**src/rtl/add_serial_ctrl.sv**
```systemverilog
// add_serial_ctrl: operand sequencer and result collector for add_serial.
// Buffers operand pairs in a FIFO, issues them one at a time to the serial
// adder with a one-cycle en pulse, then captures and offers the sum.
// Ports:
//   clk, rst              clock, synchronous active-high reset
//   in_valid/in_ready     operand-pair stream (in_a, in_b)
//   add_a/add_b/add_en    to the adder (operands held for the whole add)
//   add_out               adder result
//   res_valid/res_ready   result stream (res_data)
//   busy                  op in flight or operands buffered
// Optional build macro ADD_SERIAL_CHECK_EN adds chk_err (sticky) and
// chk_cnt (saturating) that flag add_out != add_a + add_b at capture.
module add_serial_ctrl #(
    parameter int WIDTH      = 8,
    parameter int ADD_CYCLES = 9,
    parameter int FIFO_DEPTH = 2
) (
    input  logic             clk,
    input  logic             rst,
    input  logic             in_valid,
    output logic             in_ready,
    input  logic [WIDTH-1:0] in_a,
    input  logic [WIDTH-1:0] in_b,
    output logic [WIDTH-1:0] add_a,
    output logic [WIDTH-1:0] add_b,
    output logic             add_en,
    input  logic [WIDTH-1:0] add_out,
    output logic             res_valid,
    input  logic             res_ready,
    output logic [WIDTH-1:0] res_data,
    output logic             busy
`ifdef ADD_SERIAL_CHECK_EN
    ,
    output logic             chk_err,
    output logic [7:0]       chk_cnt
`endif
);

    localparam int PW = (FIFO_DEPTH > 1) ? $clog2(FIFO_DEPTH) : 1;
    localparam int CW = $clog2(ADD_CYCLES + 1);

    typedef enum logic [1:0] {
        S_IDLE,
        S_ISSUE,
        S_WAIT,
        S_HOLD
    } state_e;

    state_e state_q, state_d;
    logic [CW-1:0] cnt_q, cnt_d;

    logic [WIDTH-1:0] mem_a_q [FIFO_DEPTH];
    logic [WIDTH-1:0] mem_b_q [FIFO_DEPTH];
    logic [PW-1:0] wr_ptr_q, rd_ptr_q;
    logic [PW:0] count_q;

    logic [WIDTH-1:0] add_a_q, add_b_q;
    logic [WIDTH-1:0] res_data_q;
    logic res_valid_q;

    logic full, empty, push, pop;
    logic load, capture, res_take;

    assign full     = (count_q == (PW+1)'(FIFO_DEPTH));
    assign empty    = (count_q == '0);
    assign in_ready = !full;
    assign push     = in_valid && !full;
    // The head entry stays in the FIFO until its result is captured.
    assign pop      = capture;

    assign add_a     = add_a_q;
    assign add_b     = add_b_q;
    assign res_valid = res_valid_q;
    assign res_data  = res_data_q;
    assign busy      = (state_q != S_IDLE) || !empty;

    // Operand FIFO
    always_ff @(posedge clk) begin
        if (rst) begin
            wr_ptr_q <= '0;
            rd_ptr_q <= '0;
            count_q  <= '0;
        end else begin
            if (push) begin
                mem_a_q[wr_ptr_q] <= in_a;
                mem_b_q[wr_ptr_q] <= in_b;
                wr_ptr_q <= wr_ptr_q + 1'b1;
            end
            if (pop) begin
                rd_ptr_q <= rd_ptr_q + 1'b1;
            end
            if (push && !pop) begin
                count_q <= count_q + 1'b1;
            end else if (pop && !push) begin
                count_q <= count_q - 1'b1;
            end
        end
    end

    // Next-state and outputs
    always_comb begin
        state_d  = state_q;
        cnt_d    = cnt_q;
        load     = 1'b0;
        capture  = 1'b0;
        res_take = 1'b0;
        add_en   = 1'b0;
        unique case (state_q)
            S_IDLE: begin
                if (!empty) begin
                    load    = 1'b1;
                    state_d = S_ISSUE;
                end
            end
            S_ISSUE: begin
                add_en  = 1'b1;
                cnt_d   = CW'(ADD_CYCLES);
                state_d = S_WAIT;
            end
            S_WAIT: begin
                cnt_d = cnt_q - 1'b1;
                if (cnt_q == CW'(1)) begin
                    capture = 1'b1;
                    state_d = S_HOLD;
                end
            end
            S_HOLD: begin
                if (res_ready) begin
                    res_take = 1'b1;
                    state_d  = S_IDLE;
                end
            end
            default: state_d = S_IDLE;
        endcase
    end

    always_ff @(posedge clk) begin
        if (rst) begin
            state_q     <= S_IDLE;
            cnt_q       <= '0;
            add_a_q     <= '0;
            add_b_q     <= '0;
            res_valid_q <= 1'b0;
            res_data_q  <= '0;
        end else begin
            state_q <= state_d;
            cnt_q   <= cnt_d;
            if (load) begin
                add_a_q <= mem_a_q[rd_ptr_q];
                add_b_q <= mem_b_q[rd_ptr_q];
            end
            if (capture) begin
                res_data_q  <= add_out;
                res_valid_q <= 1'b1;
            end else if (res_take) begin
                res_valid_q <= 1'b0;
            end
        end
    end

`ifdef ADD_SERIAL_CHECK_EN
    logic [WIDTH-1:0] sum_ref;
    logic mismatch;
    logic chk_err_q;
    logic [7:0] chk_cnt_q;

    assign sum_ref  = add_a_q + add_b_q;
    assign mismatch = capture && (add_out != sum_ref);
    assign chk_err  = chk_err_q;
    assign chk_cnt  = chk_cnt_q;

    always_ff @(posedge clk) begin
        if (rst) begin
            chk_err_q <= 1'b0;
            chk_cnt_q <= '0;
        end else if (mismatch) begin
            chk_err_q <= 1'b1;
            if (chk_cnt_q != 8'hFF) begin
                chk_cnt_q <= chk_cnt_q + 1'b1;
            end
        end
    end
`endif

endmodule
```
**config.mk**
```make
export PLATFORM = asap7
export DESIGN_NAME = add_serial_ctrl
export DESIGN_NICKNAME = d
export VERILOG_FILES = /design/src/rtl/add_serial_ctrl.sv
export SDC_FILE = /design/constraint.sdc
export NUM_CORES = 1
export LEC_CHECK = 0
export ABC_AREA = 1
export BUFFER_PORTS_ARGS = -buffer_cell BUFx2_ASAP7_75t_R
export CAP_MARGIN = 20
export CELL_PAD_IN_SITES_DETAIL_PLACEMENT = 0
export CELL_PAD_IN_SITES_GLOBAL_PLACEMENT = 2
export CORE_MARGIN = 2
export CORE_UTILIZATION = 36
export CORNER = TC
export DETAILED_ROUTE_END_ITERATION = 6
export GPL_ROUTABILITY_DRIVEN = 0
export MAX_ROUTING_LAYER = M5
export PLACE_DENSITY = 0.91
export SYNTH_ARGS = -nofsm -noshare
export SYNTH_HDL_FRONTEND = slang
export SYNTH_SLANG_ARGS = --single-unit
export TNS_END_PERCENT = 10
```
**constraint.sdc**
```tcl
# times in ps, capacitances in fF
create_clock -name clk -period 295 [get_ports clk]
set_clock_uncertainty 10 [all_clocks]
set_input_delay 44.25 -clock clk [delete_from_list [all_inputs] [get_ports clk]]
set_output_delay 44.25 -clock clk [all_outputs]
set_load 1 [all_outputs]
```
# ---- Yosys cells after proc, flatten, opt, wreduce, memory -nomap -nowiden
# Memory sizes are Yosys's and may differ from the RTL's. A register that Yosys moved wholly into a read port is not among the register bits.
# Index checks and enable logic that the tools add are counted.
dict set report word_totals {
  in_bits 28
  ram_bits 32
  word_cells 56
  register_bits 19
  out_inout_bits 28
  memories 2
}
dict set report classes {
  n_eq_ne 8
  reduce_logical 15
  n_addsub 5
  n_mux 19
}
# name words width rd rd_ports_with_merged_regs wr line
set mem_list {}
lappend mem_list {mem_a_q 2 8 1 1 1 52} ;# logic [WIDTH-1:0] mem_a_q [FIFO_DEPTH];
lappend mem_list {mem_b_q 2 8 1 1 1 53} ;# logic [WIDTH-1:0] mem_b_q [FIFO_DEPTH];
# cell count
set ops {}
lappend ops {{1-bit 2-to-1 mux} 12}
lappend ops {{2-bit 2-to-1 mux} 5}
lappend ops {{2-bit one-hot mux with 4 select lines} 1}
lappend ops {{4-bit one-hot mux with 2 select lines} 1}
lappend ops {{2-bit nonzero test} 4}
lappend ops {{2-bit == test (second input constant)} 3}
lappend ops {{2-bit inequality test (second input constant)} 3}
lappend ops {{4-bit by 1-bit == test with 1-bit output (second input constant)} 1}
lappend ops {{1-bit logical NOT} 4}
lappend ops {{2-bit logical NOT} 2}
lappend ops {{4-bit by 1-bit subtractor with 4-bit output (second input constant)} 1}
lappend ops {{1-bit logical AND} 3}
lappend ops {{3-bit AND reduction} 1}
lappend ops {{1-bit adder (second input constant)} 2}
lappend ops {{2-bit by 1-bit adder with 2-bit output (second input constant)} 1}
lappend ops {{2-bit by 1-bit == test with 1-bit output (second input constant)} 1}
lappend ops {{2-bit by 1-bit subtractor with 2-bit output (second input constant)} 1}
lappend ops {{1-bit logical OR} 1}

# ---- Longest topological paths before layout
# Gate-level depths: netlist (run 1).
dict set report depth {
  depth_word 7
  depth_mapped 8
  ltp_nobuf 7
}

# ---- Least setup slack after synthesis (run 1)
# No wires, ideal clock.
dict set report synth_timing {
  path_kind {register -> register}
  startpoint {reg count_q[0]}
  endpoint {mem mem_a_q[1][6]}
  stages_incl_launch_ff 7
  arrival_time_ps 219.5
  path_buffers 1
  setup_time_ps 18.0
  period_less_slack_ps 247.5
  setup_slack_ps 47.5
  required_ps 267.0
  cell_sequence {DFFHQNx1 > INVx3 > OAI21x1 > INVx1 > NAND2x2 > BUFx2 > OA21x2}
}
dict set report synth_via {
  elab_chain_cells 6
}
# item line
set synth_lines {}
lappend synth_lines {{start, declared} 55} ;# logic [PW:0] count_q;
lappend synth_lines {{start signal, assigned} 93} ;# count_q <= count_q + 1'b1;
lappend synth_lines {{start signal, assigned} 95} ;# count_q <= count_q - 1'b1;
lappend synth_lines {{2-bit == test} 64} ;# assign full = (count_q == (PW+1)'(FIFO_DEPTH));
lappend synth_lines {{1-bit logical NOT} 67} ;# assign push = in_valid && !full;
lappend synth_lines {{1-bit logical AND} 67}
lappend synth_lines {{1-bit 2-to-1 mux} 84} ;# if (push) begin
lappend synth_lines {{1-bit 2-to-1 mux} 79} ;# if (rst) begin
lappend synth_lines {{1-bit 2-to-1 mux (not written as such)} 85} ;# mem_a_q[wr_ptr_q] <= in_a;
lappend synth_lines {{end, declared} 52}
# Every way passes these cells.

# ---- Final worst setup path (run 1)
dict set report layout_timing {
  startpoint {reg count_q[1]}
  endpoint {out busy}
}
dict set report layout_via {
  elab_chain_cells 3
}
# item line
set layout_lines {}
lappend layout_lines {{2-bit logical NOT} 65} ;# assign empty = (count_q == '0);
lappend layout_lines {{1-bit logical NOT} n/a}
lappend layout_lines {{1-bit logical OR} 75} ;# assign busy = (state_q != S_IDLE) || !empty;
lappend layout_lines {{end, declared} 31} ;# output logic busy
# Every way passes these cells.

==> run metrics, run 1 <==
status=finished, final reports clean; VDD IR max=6.16 mV; Async SR Flop Fraction=0; HPWL Detailed=582 um; Sw Share=0.304; Compound-Gate Fraction of Synth Area=0.278; fin util=0.455; Simple-Gate Fraction of Synth Area=0.163; fin crit period=271 ps; Synth Flop Type=DFFHQNx1; total number of vias=2790; dpl ws=32.5 ps; top-count cell post-synth=DFFHQNx1; Synth Net Count=360; Pins Over Slew Limit=0; Max-cap violations=0; Req. time, crit path=241 ps; WL per Instance=1.56 um; Routed Antenna Nets=0; Remaining DRCs=0; yosys warns=1; adder-cell share of the synthesized area=0; crit path DAT=217 ps; Tot GR Track Use=0.0577; fin worst setup slack=24.0 ps; Setup Viol. Count Final=0; drt via density=5.61; CTS tree=done; leak pwr=44.4 nW; Sequential Area=19.5 sq um; crit-path max FO=4; Starting Density=0.374; Sum Neg Setup Slack=0 ps; proportion of synthesized chip area in sequential cells=0.462; Clk pin slew, worst setup/hold paths=21 ps; Die ar.=220 sq um; relative slew slack=0.680; Top-Level Pins=56; row cnt=39; Worst Tran Pin Value=102 ps; Port Buffer Count=55; Area Overhead vs Synth=21.9%; Power Dens Cells=21000 nW/um^2; largest family of logic cells by synthesized area=compound AO/OA/AOI/OAI gates; TritonCTS Buffers=9; Overall Power=1.08 mW; post-synthesis xor/xnor area fraction=0.00379; hold_buf cts=25; setup repair bufs after CTS=0; first-pass GRT wire length=1.28 mm; TritonRoute pass-1 iters=4; worst skew pair latency=62 ps; combinational share of power=0.366; post-cts sizing count=0; Mean Syn Cell Area=0.127 sq um; area leader, netlist=DFFHQNx1; Sw Pwr=0.328 mW; sequential power share=0.457; RSZ-0062 raised after global routing=false; P_int=0.752 mW; Fill cells=614; Max Clk Rate=3690 MHz; footprint of the multi-input gates=18.8 sq um; Root Driver=BUFx4; CTS H-tree lvls=3; vias in the first global route=2711; die height=14.8 um; WS Path Type=flop to output pin; clk sink count=67; Hold Vio Cnt, Final=0; # diodes=0; synth cell count leaders=67 x DFFHQNx1, 52 x INVx1, 51 x OA21x2; DIE WIDTH=14.8 um; CP Capture Type=output pin; HP Class=input port to flop; period utilisation layout=0.919; core area=113 sq um; Final Net Count=442; Unique masters post-synth=22; Longest Clk Path Bufs=2; clock share of power=0.177; top cells by area, synth=DFFHQNx1 46%, OA21x2 12%, AO21x1 5.4%, INVx1 5.4%, NAND2x1 5.2%; Mapped Cells=332; post-synth design cell area=42.3 sq um; Synth top area share=0.462; wirelength, routed=773 um; largest net degree at the start of global routing=35; share of post-route cells with drive strength above 1=0.451; crit path launch type=flop; total grt overflow=0; Initial DRC Count=42; #FFs+latches synth=67
[sequential cells by signal (all words and copies together) (netlist names)]
signal     count
add_b          8
res_valid      1
wr_ptr_q       1
add_a          8
res_data       8
mem_b_q       16
rd_ptr_q       1
cnt_q          4
mem_a_q       16
count_q        2
state_q        2
[cell usage in the layout (no fill, tap or decap), types with 2 or more instances in the layout]
cell,instances
BUFx2,82
DFFHQNx1,67
INVx1,52
OA21x2,51
AO21x1,26
NAND2x1,25
NOR2x1,25
AND2x2,18
AOI21x1,15
OAI21x1,13
AO21x2,10
BUFx4,9
BUFx3,5
BUFx4f,4
OR3x1,3
AND3x1,3
BUFx6f,3
INVx3,2
[worst max-delay path: stages (launching register included)]
cell and delay, ps:
DFFHQNx1 69, INVx1 26, OR3x1 37, BUFx2 23
[final timing paths]
path	start	to	slack (ps)	depth (start not counted)
max	count_q[1]	busy	24	3
max reg2reg	count_q[0]	mem_b_q[1][0]	35	7
min	rst	cnt_q[2]	8	3
min reg2reg	res_data[3]	res_data[3]	42	1
[cells by family (layout without fill, tap and decap cells)]
group           after synthesis  in the layout
compound gates              115            115
xor+xnor                      1              1
buf+inv                      72            159
flops                        67             67
simple gates                 77             77
[stage by stage]
step | hold WS [ps] | instances | area (sq um)
6_report | 7.70 | 497 | 51.5
5_1_grt | 5.69 | 497 | 51.5
4_1_cts | 6.86 | 497 | 51.5
3_5_place_dp | 43.1 | 456 | 48.0
3_3_place_gp | 42.4 | 456 | 48.0
2_1_floorplan | 41.4 | 332 | 42.3
[metal layers]
layer | up-vias | wire length, um | track usage
M5 | 0 | 47 | 0.0268
M6 | 0 | 0 | -
M2 | 1426 | 337 | 0.0960
M4 | 43 | 32 | 0.0115
M1 | 1214 | - | -
M7 | - | 0 | -
M3 | 107 | 355 | 0.0832
[cell type report]
type | count | share of cell area
well taps | 78 | 0.0441
multi-input cells | 193 | 0.365
clock buffers | 16 | 0.0337
flip-flops and latches | 67 | 0.379
repair buffers | 88 | 0.130
inverters | 55 | 0.0481
[power groups by stage]
| stage | combinational, mW | clock [mW] | sequential, mW |
|---|---|---|---|
| floorplan | 0.323 | 0 | 0.502 |
| global placement | 0.391 | 0 | 0.506 |
| detailed placement | 0.394 | 0 | 0.506 |
| CTS | 0.401 | 0.195 | 0.494 |
| global route | 0.420 | 0.204 | 0.499 |
| finish | 0.396 | 0.191 | 0.493 |
Note: power is estimated with default switching activity, not from simulation.
==> run 2, diff against run 1 <==
--- a/config.mk
+++ b/config.mk
@@ -11,12 +11,12 @@
 export CELL_PAD_IN_SITES_DETAIL_PLACEMENT = 0
 export CELL_PAD_IN_SITES_GLOBAL_PLACEMENT = 2
 export CORE_MARGIN = 2
-export CORE_UTILIZATION = 36
+export CORE_UTILIZATION = 35
 export CORNER = TC
 export DETAILED_ROUTE_END_ITERATION = 6
 export GPL_ROUTABILITY_DRIVEN = 0
 export MAX_ROUTING_LAYER = M5
-export PLACE_DENSITY = 0.91
+export PLACE_DENSITY = 0.9
 export SYNTH_ARGS = -nofsm -noshare
 export SYNTH_HDL_FRONTEND = slang
 export SYNTH_SLANG_ARGS = --single-unit
==> constraint.sdc (replaced) <==
# times in ps, capacitances in fF
create_clock -name clk -period 350 [get_ports clk]
set_clock_uncertainty 10 [all_clocks]
set_input_delay 52.5 -clock clk [delete_from_list [all_inputs] [get_ports clk]]
set_output_delay 52.5 -clock clk [all_outputs]
set_load 1 [all_outputs]
==> run 2 against run 1 <==
  * Critical path depth up 3
  * Setup slack better by 40 ps
  * Die area up 2.1%
  * Non-clock buffer count down 23
  * Hold slack worse by 5.0 ps
  * Sequential power down 15%
  * Clock power down 32%
  * First-iteration DRC count up 29%
  * Via count down 3.2%
  * Sequential share of layout area up 1.7 points
  * Largest power group unchanged
==> run metrics, run 2 (synthesis gave the netlist of run 1 again) <==
status=finished, final reports clean; Remaining DRCs=0 (unchanged); share of post-route cells with drive strength above 1=0.416 (-0.0348); most frequent cells in the layout=67 x DFFHQNx1, 65 x BUFx2, 52 x INVx1, 51 x OA21x2, 26 x AO21x1; slowest CP cell=DFFHQNx1; total number of vias=2701 (-3.2%); top flop regs=mem_a_q x16, mem_b_q x16; die height=15.0 um (+1.0%); crit path launch type=flop; gr busiest metal=M2; total grt overflow=0 (unchanged); P_int=0.606 mW (-19%); row cnt=40 (+2.6%); M4 Use GR=0.0203 (+0.00873); HP Class=input port to flop; crit path DAT=325 ps (+108 ps); clock share of power=0.149 (-0.028); Clk pin slew, worst setup/hold paths=19 ps (-2 ps); Req. time, crit path=389 ps (+148 ps); sequential power share=0.477 (+0.020); vias in the first global route=2635 (-2.8%); CP Capture Type=flop; Final Net Count=419 (-5.2%); WS Path Type=flop to flop; Sw Share=0.306 (+0.00224); TritonRoute pass-1 iters=2 (-2); wirelength, routed=774 um (+0.13%); RSZ-0062 raised after global routing=false; Area Overhead vs Synth=16.8%; period utilisation layout=0.817; fin crit period=286 ps; CTS tree=done; M2 usage=0.0928 (-0.00314); Setup Viol. Count Final=0 (unchanged); Top-Level Pins=56 (unchanged); Overall Power=0.873 mW (-19%); Power Dens Cells=17700 nW/um^2 (-16%); VDD IR max=5.96 mV (-3.3%); # diodes=0 (unchanged); drt via density=5.70 (+1.5%); first-pass GRT wire length=1.25 mm (-2.0%); Longest Clk Path Bufs=2 (unchanged); largest net degree at the start of global routing=35 (unchanged); Port Buffer Count=55 (unchanged); worst skew pair latency=61 ps (about the same); crit-path max FO=22 (+18); clk sink count=67 (unchanged); Max Clk Rate=3500 MHz; M3 Usage GRT=0.0763 (-0.00684); Die ar.=225 sq um (+2.1%); Hold Vio Cnt, Final=0 (unchanged); core area=118 sq um (+4.1%); relative slew slack=0.661 (-0.0193); Sw Pwr=0.267 mW (-19%); Worst path max stage delay=74 ps (+5 ps); Starting Density=0.359 (-0.0147); CTS H-tree lvls=3 (unchanged); combinational share of power=0.373 (+0.007); most common cell after layout, fill and taps aside=DFFHQNx1; HPWL Detailed=578 um (-0.58%); Root Driver=BUFx4; DIE WIDTH=15.0 um (+1.0%); setup repair bufs after CTS=0 (unchanged); Tot GR Track Use=0.0563 (-0.00134); Routed Antenna Nets=0 (unchanged); crit-path cells=INVx3 > OAI21x1 > INVx1 > NAND2x2 > BUFx6f > OA21x2; Worst Tran Pin Value=109 ps (+6.17 ps); TritonCTS Buffers=9 (unchanged); WL per Instance=1.63 um (+5.0%); Sum Neg Setup Slack=0 ps (unchanged); Initial DRC Count=54 (+29%); Max-cap violations=0 (unchanged); Pins Over Slew Limit=0 (unchanged); leak pwr=41.8 nW (-5.9%)
run 2: final cells by class:
cell class	instances	area, sq um
Clock buffer	14	1.28
Inverter	55	2.48
Multi-Input combinational cell	193	18.8
Timing Repair Buffer	65	4.93
Tap cell	80	2.33
Fill cell	618	68.4
Sequential cell	67	19.5
run 2: what timing repair did:
| item | in CTS | in global routing |
|---|---|---|
| resized for setup | 0 | 0 |
| endpoints found under the hold margin | 2 | 3 |
| hold buffers | 2 | 3 |
run 2: worst max-delay path, delay by kind of cell, from the launching register on:
family / cells / cell delay [ps]
buf+inv: 3 / 87
compound gates: 2 / 54
simple gates: 1 / 39
flops: 1 / 74
run 2: power groups by stage:
stage | clock network (mW) | registers (mW) | logic (mW)
after floorplan | 0 | 0.423 | 0.272
after global placement | 0 | 0.427 | 0.327
after detailed placement | 0 | 0.428 | 0.329
after CTS | 0.133 | 0.418 | 0.331
after global routing | 0.140 | 0.421 | 0.348
final | 0.130 | 0.417 | 0.326
run 2: path summary, 6_finish.rpt:
path         cells past startpoint       endpoint         from  slack [ps]
max                              6  mem_b_q[1][7]   count_q[0]          64
min reg2reg                      1    res_data[7]  res_data[7]          42
max reg2reg                      6  mem_b_q[1][7]   count_q[0]          64
min                              3    res_data[3]   add_out[3]           3
run 2: metal layers:
layer	up-vias	routed length [um]
M1	1166	-
M4	37	56
M7	-	0
M5	0	44
M2	1403	330
M6	0	0
M3	95	342
run 2: per-stage QoR:
stage                     cell area [sq um]  hold WS (ps)  worst slack, ps   util  std cells
final                                  49.4          2.73             64.0  0.419        474
after global routing                   49.4         0.389             55.4  0.419        474
after CTS                              49.1         0.195             66.6  0.417        471
after detailed placement               47.7          43.0             67.7  0.405        455
after global placement                 47.7          42.5             75.8  0.405        455
after floorplan                        42.3          41.4              103      -        332
